File: config.mk
export PLATFORM = ihp-sg13g2
export DESIGN_NAME = mux_rr_scheduler_flat
export DESIGN_NICKNAME = d
export VERILOG_FILES = /design/src/rtl/mux_rr_scheduler_pkg.sv /design/src/rtl/mux_rr_scheduler_if.sv /design/src/rtl/mux_rr_scheduler_mux4to1.sv /design/src/rtl/mux_rr_scheduler.sv /design/src/flat_wrapper.sv
export SDC_FILE = /design/constraint.sdc
export NUM_CORES = 1
export LEC_CHECK = 0
export BUFFER_PORTS_ARGS = -buffer_cell sg13g2_buf_2
export CORE_AREA = 18 18 83 86
export DETAILED_ROUTE_END_ITERATION = 8
export DIE_AREA = 0 0 101 104
export GPL_TIMING_DRIVEN = 0
export PLACE_DENSITY = 0.78
export SLEW_MARGIN = 10
export SYNTH_ARGS = -nofsm -noshare
export SYNTH_HDL_FRONTEND = slang
export SYNTH_SLANG_ARGS = --single-unit
File: constraint.sdc
create_clock -name clk -period 1.7 [get_ports clk]
set_input_delay 0.085 -clock clk [delete_from_list [all_inputs] [get_ports clk]]
set_output_delay 0.085 -clock clk [all_outputs]
set_load 0.02 [all_outputs]
File: src/rtl/mux_rr_scheduler_pkg.sv
// Shared widths, FSM encoding and the rotating priority search used by the
// round-robin scheduler and its 4:1 datapath mux.
package mux_rr_scheduler_pkg;

  localparam int MUX_W = 4;
  localparam int N_REQ = 4;

  typedef enum logic {
    IDLE  = 1'b0,
    GRANT = 1'b1
  } state_t;

  // First set index of v when scanning ptr, ptr+1, ptr+2, ptr+3 (mod 4).
  // Returns ptr when v is empty; callers qualify with |v.
  function automatic logic [1:0] first_idx(input logic [N_REQ-1:0] v,
                                           input logic [1:0] ptr);
    logic [1:0] idx;
    first_idx = ptr;
    for (int k = N_REQ - 1; k >= 0; k--) begin
      idx = ptr + 2'(k);
      if (v[idx]) first_idx = idx;
    end
  endfunction

endpackage

File: src/rtl/mux_rr_scheduler_if.sv
// Requester-side and output-channel signals of the round-robin scheduler.
interface mux_rr_scheduler_if;
  import mux_rr_scheduler_pkg::*;

  logic [N_REQ-1:0] req;
  logic [MUX_W-1:0] i0, i1, i2, i3;
  logic [MUX_W-1:0] y;
  // A word transfers on a rising clk edge where y_valid and y_ready are both
  // high; y_valid never depends on y_ready, and ack marks that transfer.
  logic             y_valid;
  logic             y_ready;
  logic [N_REQ-1:0] gnt;
  logic [N_REQ-1:0] ack;
  logic             s0, s1;
  logic             busy;

  modport master (
    input  req, i0, i1, i2, i3, y_ready,
    output y, y_valid, gnt, ack, s0, s1, busy
  );

  modport slave (
    output req, i0, i1, i2, i3, y_ready,
    input  y, y_valid, gnt, ack, s0, s1, busy
  );

endinterface

File: src/rtl/mux_rr_scheduler_mux4to1.sv
// Existing 4:1 word mux; select index is {s1,s0}.
module mux4to1
  import mux_rr_scheduler_pkg::*;
(
  input  logic [MUX_W-1:0] i0,
  input  logic [MUX_W-1:0] i1,
  input  logic [MUX_W-1:0] i2,
  input  logic [MUX_W-1:0] i3,
  input  logic             s0,
  input  logic             s1,
  output logic [MUX_W-1:0] y
);

  always_comb begin
    case ({s1, s0})
      2'b00:   y = i0;
      2'b01:   y = i1;
      2'b10:   y = i2;
      default: y = i3;
    endcase
  end

endmodule

File: src/rtl/mux_rr_scheduler.sv
// Round-robin arbiter that owns the mux selects: grants one requester for up
// to MAX_BURST accepted words, then rotates priority to the next index.
module mux_rr_scheduler
  import mux_rr_scheduler_pkg::*;
#(
  parameter int MAX_BURST = 4
) (
  input  logic                clk,
  input  logic                reset,
  mux_rr_scheduler_if.master  bus,
  output state_t              dbg_state
);

  localparam logic [3:0] BURST_LIM = 4'(MAX_BURST);

  state_t           state;
  logic [1:0]       ptr;
  logic [1:0]       g;
  logic [3:0]       cnt;
  logic [N_REQ-1:0] gnt_q;
  logic             busy_q;

  logic             req_g;
  logic             accept;
  logic             last_word;
  logic             release_g;
  logic [1:0]       ptr_rot;
  logic [N_REQ-1:0] others;
  logic [1:0]       pick_idle;
  logic [1:0]       pick_rot;
  logic [MUX_W-1:0] y_mux;

  always_comb begin
    req_g     = bus.req[g];
    accept    = busy_q & req_g & bus.y_ready;
    last_word = accept & ((cnt + 4'd1) == BURST_LIM);
    release_g = busy_q & (last_word | ~req_g);
    ptr_rot   = g + 2'd1;
    others    = bus.req & ~(4'b0001 << g);
    pick_idle = first_idx(bus.req, ptr);
    pick_rot  = first_idx(others, ptr_rot);
  end

  // g doubles as the registered mux select and keeps its value while idle.
  always_ff @(posedge clk or posedge reset) begin
    if (reset) begin
      state  <= IDLE;
      ptr    <= 2'd0;
      g      <= 2'd0;
      cnt    <= 4'd0;
      gnt_q  <= '0;
      busy_q <= 1'b0;
    end else begin
      case (state)
        IDLE: begin
          if (|bus.req) begin
            state  <= GRANT;
            g      <= pick_idle;
            gnt_q  <= 4'b0001 << pick_idle;
            busy_q <= 1'b1;
            cnt    <= 4'd0;
          end
        end
        GRANT: begin
          if (release_g) begin
            ptr <= ptr_rot;
            cnt <= 4'd0;
            if (|others) begin
              g     <= pick_rot;
              gnt_q <= 4'b0001 << pick_rot;
            end else if (!req_g) begin
              state  <= IDLE;
              gnt_q  <= '0;
              busy_q <= 1'b0;
            end
          end else if (accept && cnt != BURST_LIM) begin
            cnt <= cnt + 4'd1;
          end
        end
        default: state <= IDLE;
      endcase
    end
  end

  mux4to1 u_mux (
    .i0 (bus.i0),
    .i1 (bus.i1),
    .i2 (bus.i2),
    .i3 (bus.i3),
    .s0 (g[0]),
    .s1 (g[1]),
    .y  (y_mux)
  );

  assign bus.y       = y_mux;
  assign bus.y_valid = busy_q & req_g;
  assign bus.ack     = gnt_q & {N_REQ{accept}};
  assign bus.gnt     = gnt_q;
  assign bus.s0      = g[0];
  assign bus.s1      = g[1];
  assign bus.busy    = busy_q;
  assign dbg_state   = state;

endmodule

File: src/flat_wrapper.sv
// flat-port wrapper written by rule: the top's interface ports become plain ports
module mux_rr_scheduler_flat import mux_rr_scheduler_pkg::*;
#(
  parameter int MAX_BURST = 4
)
  (clk, reset, dbg_state, bus_req, bus_i0, bus_i1, bus_i2, bus_i3, bus_y_ready, bus_y, bus_y_valid, bus_gnt, bus_ack, bus_s0, bus_s1, bus_busy);
  mux_rr_scheduler_if bus_i ();
  input  logic clk;
  input  logic reset;
  output state_t dbg_state;
  input wire logic [$bits(bus_i.req)-1:0] bus_req;
  input wire logic [$bits(bus_i.i0)-1:0] bus_i0;
  input wire logic [$bits(bus_i.i1)-1:0] bus_i1;
  input wire logic [$bits(bus_i.i2)-1:0] bus_i2;
  input wire logic [$bits(bus_i.i3)-1:0] bus_i3;
  input wire logic [$bits(bus_i.y_ready)-1:0] bus_y_ready;
  output wire logic [$bits(bus_i.y)-1:0] bus_y;
  output wire logic [$bits(bus_i.y_valid)-1:0] bus_y_valid;
  output wire logic [$bits(bus_i.gnt)-1:0] bus_gnt;
  output wire logic [$bits(bus_i.ack)-1:0] bus_ack;
  output wire logic [$bits(bus_i.s0)-1:0] bus_s0;
  output wire logic [$bits(bus_i.s1)-1:0] bus_s1;
  output wire logic [$bits(bus_i.busy)-1:0] bus_busy;
  assign bus_i.req = bus_req;
  assign bus_i.i0 = bus_i0;
  assign bus_i.i1 = bus_i1;
  assign bus_i.i2 = bus_i2;
  assign bus_i.i3 = bus_i3;
  assign bus_i.y_ready = bus_y_ready;
  assign bus_y = bus_i.y;
  assign bus_y_valid = bus_i.y_valid;
  assign bus_gnt = bus_i.gnt;
  assign bus_ack = bus_i.ack;
  assign bus_s0 = bus_i.s0;
  assign bus_s1 = bus_i.s1;
  assign bus_busy = bus_i.busy;
  mux_rr_scheduler #(.MAX_BURST(MAX_BURST)) u_core (.clk(clk), .reset(reset), .bus(bus_i), .dbg_state(dbg_state));
endmodule
Word level (Yosys, flattened, before mapping)
Index checks and enable logic that the tools add are counted.

storage, ports and cells
  word-level logic and storage cells = 106
  bits in registers = 14
  output and inout port bits = 17
  input bits = 23

operators by class
  eq/ne operators = 11
  add/sub/neg operators = 8
  shift operators = 3
  mux-type cells = 50
  reductions and logical operators = 9
  bitwise operators = 10
  $lt $le $gt $ge = 9

operators with widths
  operator             count
  $mux 4               7
  $lt 2x3->1 const B   9
  $mux 2               11
  $bmux 1 s2           9
  $mux 1               17
  $pmux 4 s2           2
  $pmux 4 s3           1
  $shl 1x2->4 const A  3
  $add 2x2->2 const B  4
  $and 4x4->4          2
  $ne 2x2->1 const B   4
  $reduce_or 4->1      2
  $add 2x1->2 const B  3
  $ne 3x3->1 const B   2
  $reduce_and 3->1     2
  $add 4x1->4 const B  1
  $and 1x1->1          4
  $eq 4x3->1 const B   1
  $ne 4x3->1 const B   1
  $not 4->4            1
  $pmux 1 s2           2
  $pmux 2 s2           1
  $reduce_and 2->1     2
  $reduce_and 4->1     1
  7 further kinds      8

Logic depth before layout (Yosys ltp)
Gate-level depths: netlist of run 1.

  word-level depth = 13
  mapped depth = 8
  gate-level depth less buffers = 6

Cells and area by module
A second synthesis of run 1 with hierarchy kept.

unflattened totals
  cell total of the unflattened synthesis = 126
  area, all modules = 1979.4 um2

modules (own cells, without submodules)
  module            times used  seq. area each (um2)  cells an instance  area an instance (um2)
  mux_rr_scheduler  1           685.8                 122                1827.0
  mux4to1           1           0.0                   4                  152.4

Least setup slack after synthesis of run 1
Ideal clock, no wire load.

  path kind = register to register
  start = register u_core.g[0]
  end = register u_core.cnt[3]
  path buffers = 1
  arrival = 1.137 ns
  required time = 1.579 ns
  cell stages (with the launch flop) = 8
  library setup time = 0.121 ns
  slack = 0.442 ns
  path through = dfrbpq_1 mux4_1 and3_1 buf_8 nand4_1 or2_1 xor2_1 nor2_1

on the way
  cells in the longest elaborated chain, start to end = 9
  elaborated cells between the ends (all ways) = 13
  those cells by class = 1 x eq/ne; 4 x mux; 6 x bitwise; 2 x reduce/logical

ends and longest elaborated chain
  what                                            RTL line                text
  start: declaration                              mux_rr_scheduler.sv:18  logic [1:0] g;
  start signal: assignment                        mux_rr_scheduler.sv:58  g <= pick_idle;
  start signal: assignment                        mux_rr_scheduler.sv:69  g <= pick_rot;
  $bmux 1 s2 *                                    mux_rr_scheduler.sv:34  req_g = bus.req[g];
  $mux 1 (implied by the code) *                  mux_rr_scheduler.sv:34
  $and 1x1->1 (2 in series)                       mux_rr_scheduler.sv:35  accept = busy_q & req_g & bus.y_ready;
  $and 1x1->1                                     mux_rr_scheduler.sv:36  last_word = accept & ((cnt + 4'd1) == BURST_LIM);
  $or 1x1->1                                      mux_rr_scheduler.sv:37  release_g = busy_q & (last_word | ~req_g);
  $and 1x1->1                                     mux_rr_scheduler.sv:37
  $mux 4 or $ne 3x3->1 (tied branches)            n/a
  $pmux 4 s2 or $reduce_and 2->1 (tied branches)  n/a
  end signal: assignment                          mux_rr_scheduler.sv:77  cnt <= cnt + 4'd1;
  end: declaration                                mux_rr_scheduler.sv:19  logic [3:0] cnt;

Mark *: on every way between the ends. The rest lies on a longest branch, timed or not. The select of a mux whose other input is x is not followed.
A chain may end at the register's enable or synchronous reset.

Final worst setup path of run 1
  start = register u_core.g[1]
  end = register u_core.gnt_q[2], in the netlist u_core.bus.gnt[2]

on the way
  cells in the longest elaborated chain, start to end = 13
  elaborated cells between the ends (all ways) = 35
  those cells by class = 4 x add/sub; 2 x eq/ne; 2 x shift; 17 x mux; 8 x bitwise; 2 x reduce/logical

ends and longest elaborated chain
  what                                                  RTL line                text
  branches (longest 13 deep; another with $add 2x1->2)  n/a
  end signal: assignment                                mux_rr_scheduler.sv:59  gnt_q <= 4'b0001 << pick_idle;
  end signal: assignment                                mux_rr_scheduler.sv:70  gnt_q <= 4'b0001 << pick_rot;
  end: declaration                                      mux_rr_scheduler.sv:20  logic [N_REQ-1:0] gnt_q;

Parallel ways; which one is timed is not known. The select of a mux whose other input is x is not followed.

==> metrics, run 1 <==
status completed; placed insts 188; Metal3 WL 2040 um; Cell Area, Synth 2120 um^2; Well-Tap Cells 0; Die Footprint 10500 um^2; Synth Area per Inst 14.9 um^2; post-DR wirelength/cell 24.7 um; grt ovf 0; Synth warnings 1; crit start category register; CP Capture Type register; vias in the first global route 1248; Rows 17; HP Class in2reg; CP Max Fanout 8; Top Ports 40; Initial Utilization 51.2%; CTS buffer count 3; Slowest-stage cell, CP buf_1; CTS root buf buf_2; top routing layer used Metal4; Syn Inst Count 142; htree depth 1; Yosys top cell by area dfrbpq_1; routability congestion estimate 0.583; Critical R2R Launch u_core.g[1]$_DFFE_PP0P_; Final ANT Viol Nets 0; pins over their fanout limit 0; number of buffers inserted by port buffering 37; RSZ-0062 raised after global routing no; FF-to-FF End u_core.bus.gnt[2]$_DFFE_PP0P_; Sink Count 14; period utilisation layout 82.1%; clk slew on worst S/H paths 70 ps; Layout Cells excl Fill 191; Worst VDD drop 0.00313 V; Detailed Route Iter0 Violations 88; HPWL Detailed 4020 um; clock latency on the worst-skew pair 180 ps; area delta synth->final 20.2%; # DRC 0; #FFs+latches synth 14; fin nets 216; vias 1177; Peak Freq 0.717 GHz; crit-path cells buf_2 > buf_2 > buf_1 > nor2_1 > o21ai_1 > nand3_1 > o21ai_1 > mux2_1; Hold Startpoint bus_req[1]; relative slew slack 87.8%; post-synth top area share 32.4%; Finish-stage setup viols 0; antenna violations before repair 0; share of post-route cells with drive strength above 1 25.1%; sequential area share after synthesis 32.4%; Tot GR Track Use 6.50%; wl on Metal2 2390 um; Slew @ Worst Pin 305 ps; hold-fix buffers at CTS 0; Leak 0.112 uW; first-pass GRT wire length 7830 um; Die Ht 104 um; CP Data Arrival Time 1460 ps; Post-CTS Setup Bufs 0; min cycle time layout 1390 ps; Die Wd 101 um; final hold vios 0; max-slew violations 0; R2R depth 8; CTS tree done; setup TNS 0 ps; critical path type reg2reg; Max-Cap Viols 0; total power 1560 uW; Post-Route WL 4730 um; reg2reg setup slack 310 ps; Pre-Repair DR Iteration Count 4; top cells by area, synth dfrbpq_1 32%, mux4_1 9.0%, o21ai_1 6.4%, mux2_1 6.0%, nor2_1 5.1%; critical path required time 1760 ps; n_diodes 0; post-cts resize count 0; area of the core 4130 um^2; Pwr Density 612 nW/um^2; Syn Nets 165; crit-path max cell delay 240 ps; Setup Skew 6.88 ps; Cell variety after synth 28; Longest Clk Path Bufs 2; vias per inst 6.16; routed wire length on Metal4 292 um; Hold Path Depth 6; pin count of the biggest net entering global routing 9; hold endpoint u_core.g[1]$_DFFE_PP0P_
-- power breakdown --
part	total, uW	switching (uW)	internal (uW)
Sequential	664	73.8	591
Combinational	792	394	399
Clock	101	65.0	35.6
Total	1560	532	1020
-- state kept, by name, indices dropped and copies added, names as in the netlist --
name              flops
u_core.bus.gnt        4
u_core.cnt            4
u_core.g              2
u_core.ptr            2
u_core.bus.busy       1
u_core.dbg_state      1
-- critical path: cells and delay by family, from the launching register on --
family	cells	cell delay, ps
AO/OA/AOI/OAI	2	240
buffers and inverters	3	480
flip-flops	1	200
multiplexers	1	120
AND/OR/NAND/NOR	2	240
-- routing by layer --
metal | vias up | GRT usage [%]
Metal1 | 608 | -
Metal2 | 524 | 17.3
Metal3 | 45 | 9.42
Metal4 | 0 | 0.520
Metal5 | - | 0
-- synthesized netlist by cell type --
cell / number
dfrbpq_1: 14
or2_1: 5
buf_1: 2
nand4_1: 3
xor2_1: 2
a21oi_2: 1
and3_1: 2
a22oi_1: 3
a21o_1: 2
buf_2: 2
nand2_1: 7
a21oi_1: 10
or3_2: 1
or4_1: 1
o21ai_1: 15
nor3_1: 3
buf_8: 4
a221oi_1: 1
xnor2_1: 1
nor2_1: 15
mux2_1: 7
nand3_1: 3
mux4_1: 5
nand2b_1: 10
inv_1: 8
nand3b_1: 3
nor2b_1: 6
and2_1: 6
-- how the worst max path moves through the flow --
| stage | slack (ps) | cells past startpoint | start | to |
|---|---|---|---|---|
| floorplan | 440 | 7 | u_core.g[0]$_DFFE_PP0P_ | u_core.cnt[3]$_DFFE_PP0P_ |
| global placement | 380 | 7 | u_core.g[0]$_DFFE_PP0P_ | u_core.cnt[3]$_DFFE_PP0P_ |
| detailed placement | 310 | 9 | bus_req[0] | u_core.cnt[3]$_DFFE_PP0P_ |
| CTS | 310 | 7 | u_core.g[0]$_DFFE_PP0P_ | u_core.cnt[3]$_DFFE_PP0P_ |
| global route | 160 | 8 | u_core.g[1]$_DFFE_PP0P_ | u_core.bus.gnt[0]$_DFFE_PP0P_ |
| finish | 310 | 8 | u_core.g[1]$_DFFE_PP0P_ | u_core.bus.gnt[2]$_DFFE_PP0P_ |
-- final cells by class --
class | instances | area [um^2]
fill | 233 | 1590
buffer | 8 | 127
clock buffer | 3 | 27.2
inverter | 8 | 43.5
timing repair buffer | 46 | 401
sequential | 14 | 686
multi-input combinational | 112 | 1260
-- metrics by stage --
stage	instance area [um^2]	setup WS, ps	utilization [%]	hold slack (ps)
after floorplan	2120	442	-	283
after global placement	2450	385	59.3	318
after detailed placement	2520	308	60.9	323
after CTS	2540	306	61.5	298
after global routing	2540	162	61.5	316
final	2540	305	61.5	305
-- layout by cell type (no fill, tap or decap), types with 2 or more instances in the layout --
cell	n
dfrbpq_1	14
nand2_1	7
nand2b_1	10
mux4_1	5
xor2_1	2
buf_2	42
nor2_1	15
a22oi_1	3
buf_8	4
nand3b_1	3
a21oi_1	10
inv_1	8
and3_1	2
nor2b_1	6
buf_1	11
or2_1	5
a21o_1	2
mux2_1	7
nor3_1	3
and2_1	6
nand4_1	3
nand3_1	3
o21ai_1	15
-- cells by family after synthesis --
group                  after synthesis  synth area share (%)
buffers and inverters               16                  8.06
flip-flops                          14                  32.4
XOR/XNOR                             3                  2.06
AND/OR/NAND/NOR                     65                  27.6
AO/OA/AOI/OAI                       32                  14.8
multiplexers                        12                  15.0
Power figures use the tool's default switching activity.
==> run 2, diff against run 1 <==
Settings changed: ABC_AREA from default to 1, CORE_AREA 18 18 83 86 to 18 18 90 93, DIE_AREA 0 0 101 104 to 0 0 108 111, PLACE_DENSITY 0.78 to 0.76.
Clock period 1.7 ns to 1.2 ns, I/O delays scaled along.
==> metrics, run 2 <==
most instantiated library cell after synthesis nand2_1; Cell Area, Synth 2470 um^2 (+17%); PnR worst setup slack -15.2 ps (-320 ps); FF-to-FF End u_core.bus.gnt[0]$_DFFE_PP0P_; number of buffers inserted by port buffering 39 (+5.4%); #FFs+latches synth 14 (unchanged); relative slew slack 87.7% (-0.17 points); Fillers 294 (+26%); clk slew on worst S/H paths 50 ps (-20 ps); Syn Inst Count 227 (+60%); R2R depth 13 (+5); grt ovf 0 (unchanged); Worst VDD drop 0.00898 V (+190%); n_diodes 0 (unchanged); min cycle time layout 1220 ps (-180 ps); status finished, violations left; placed cell area 2860 um^2 (+14%); hold-fix buffers at CTS 0 (unchanged); Well-Tap Cells 0 (unchanged); # DRC 0 (unchanged); CTS buffer count 3 (unchanged); CP top delay family simple AND/OR/NAND/NOR gates; Initial Utilization 48.1% (-3.0 points); Synth warnings 1 (unchanged); final hold vios 0 (unchanged); Longest Clk Path Bufs 2 (unchanged); Slew @ Worst Pin 309 ps (+4.15 ps); fin nets 319 (+48%); CTS tree done; Final ANT Viol Nets 0 (unchanged); most frequent cells in the layout 53 x nand2_1, 41 x buf_2, 26 x nor2_1, 26 x nand2_2, 23 x nand3_1; Leak 0.135 uW (+20%); Synth Area per Inst 10.9 um^2 (-27%); placed insts 270 (+44%); crit-path max cell delay 220 ps (-20 ps); Pre-Repair DR Iteration Count 4 (unchanged); period utilisation layout 101% (+19 points); HPWL Detailed 4160 um (+3.4%); crit-path cells buf_8 > inv_8 > buf_1 > nand2_1 > nand2_1 > nand2_1 > inv_1 > a21oi_2 > nand2_2 > nand3_1 > nand2_1 > nor2_2 > nor2b_2; Tot GR Track Use 6.20% (-0.30 points); first-pass GRT wire length 8790 um (+12%); pins over their fanout limit 0 (unchanged); post-DR wirelength/cell 18.5 um (-25%); reg2reg setup slack -20 ps (-320 ps); Cell variety after synth 25 (-11%); clock latency on the worst-skew pair 170 ps (about the same); final instance area 3280 um^2 (+29%); Slowest-stage cell, CP dfrbpq_2; routability congestion estimate 0.473 (-19%); Critical R2R Launch u_core.g[0]$_DFFE_PP0P_; failing checks setup timing; crit path to u_core.bus.gnt[0]$_DFFE_PP0P_; Pwr Density 1210 nW/um^2 (+98%); area delta synth->final 32.8%; synth cell count leaders 74 x nand2_1, 34 x nor2_1, 23 x inv_1, 23 x nand3_1, 14 x dfrbpq_1; Setup Skew 0.570 ps (-6.31 ps); RSZ-0062 raised after global routing yes; Worst Path Buf+Inv 4 (+1); most common cell after layout, fill and taps aside nand2_1; Peak Freq 0.823 GHz (+15%); critical path type reg2reg; Max-Cap Viols 0 (unchanged); antenna violations before repair 0 (unchanged); Hold Startpoint bus_req[0]; Top FF cell, synth dfrbpq_1; Die Footprint 12000 um^2 (+14%); share of post-route cells with drive strength above 1 37.1% (+12 points); area of the core 5140 um^2 (+24%); CP Capture Type register; Syn Nets 250 (+52%); top cells by area, synth dfrbpq_1 28%, nand2_1 22%, nor2_1 10%, nand3_1 8.4%, inv_1 5.1%; vias per inst 5.36 (-13%); Finish-stage setup viols 7 (+7); Yosys top cell by area dfrbpq_1; max-slew violations 0 (unchanged); Rows 19 (+2); Die Wd 108 um (+6.9%); Detailed Route Iter0 Violations 59 (-33%); CP Data Arrival Time 1280 ps (-180 ps); Sink Count 14 (unchanged); Critical path origin u_core.g[0]$_DFFE_PP0P_; sequential area share after synthesis 27.7% (-4.7 points); htree depth 1 (unchanged); Die Ht 111 um (+6.7%); Post-Route WL 5430 um (+15%); CP Depth 13 (+5); Critical Path Most Common Cell nand2_1; CP Max Fanout 4 (-4); Top Ports 40 (unchanged); vias 1577 (+34%); Layout Cells excl Fill 294 (+54%); pin count of the biggest net entering global routing 9 (unchanged); vias in the first global route 1549 (+24%); HP Class in2reg; post-synth top area share 27.7% (-4.7 points); CTS root buf buf_4; critical path required time 1260 ps (-500 ps); crit start category register
-- run 2: power by group --
| part | switching [uW] | internal (uW) | total, uW |
|---|---|---|---|
| combinational | 1550 | 1180 | 2730 |
| clock | 93.4 | 92.3 | 186 |
| sequential | 103 | 950 | 1050 |
| total | 1750 | 2220 | 3970 |
-- run 2: area by class of cell --
type	count	area [um^2]	share of cell area, %
buffer	3	83.5	2.54
clock buffer	3	43.5	1.33
inverter	27	174	5.30
multi-input combinational	183	1670	50.9
sequential	14	691	21.0
timing repair buffer	64	621	18.9
-- run 2: worst min path at each step --
stage | to | slack [ps] | depth (start not counted)
after floorplan | u_core.dbg_state$_DFF_PP0_ | 180 | 2
after global placement | u_core.cnt[1]$_DFFE_PP0P_ | 300 | 2
after detailed placement | u_core.cnt[1]$_DFFE_PP0P_ | 310 | 2
after CTS | u_core.dbg_state$_DFF_PP0_ | 140 | 3
after global routing | u_core.dbg_state$_DFF_PP0_ | 170 | 3
final | u_core.dbg_state$_DFF_PP0_ | 160 | 3
-- run 2: per-layer routing --
| layer | wire, um | global-route usage (%) | vias up |
|---|---|---|---|
| Metal5 | 6 | 0 | - |
| Metal4 | 129 | 0 | 2 |
| Metal3 | 1970 | 9.03 | 31 |
| Metal2 | 3320 | 17.0 | 674 |
| Metal1 | - | - | 870 |
-- run 2: through the flow --
step | setup TNS [ps] | worst slack [ps] | power [uW] | util (%) | hold WS [ps]
finish | -51.3 | -15.2 | 3970 | 63.9 | 161
global placement | -639 | -79.1 | 3210 | 55.1 | 301
CTS | 0 | 1.86 | 3680 | 59.9 | 140
floorplan | 0 | 30.1 | 2710 | - | 180
detailed placement | -1770 | -286 | 3260 | 55.7 | 309
global route | -1330 | -113 | 4290 | 63.9 | 167
-- run 2: repair_timing --
| action | in CTS | in global routing |
|---|---|---|
| resized for setup | 20 | 29 |
| pin swaps | 7 | 19 |
| setup endpoints to repair | 18 | 16 |
| setup buffers | 10 | 11 |
-- run 2: worst register-to-register path: cells and delay by family, from the launching register on --
family,cells,stage delay (ps)
buf+inv,4,250
flops,1,220
compound gates,1,80
simple gates,8,560
-- run 2: cells by family after synthesis --
| family | Yosys count | share of synthesized area [%] |
|---|---|---|
| AO/OA/AOI/OAI | 25 | 10.1 |
| buffers and inverters | 30 | 9.91 |
| XOR/XNOR | 3 | 1.76 |
| flip-flops | 14 | 27.7 |
| AND/OR/NAND/NOR | 155 | 50.5 |
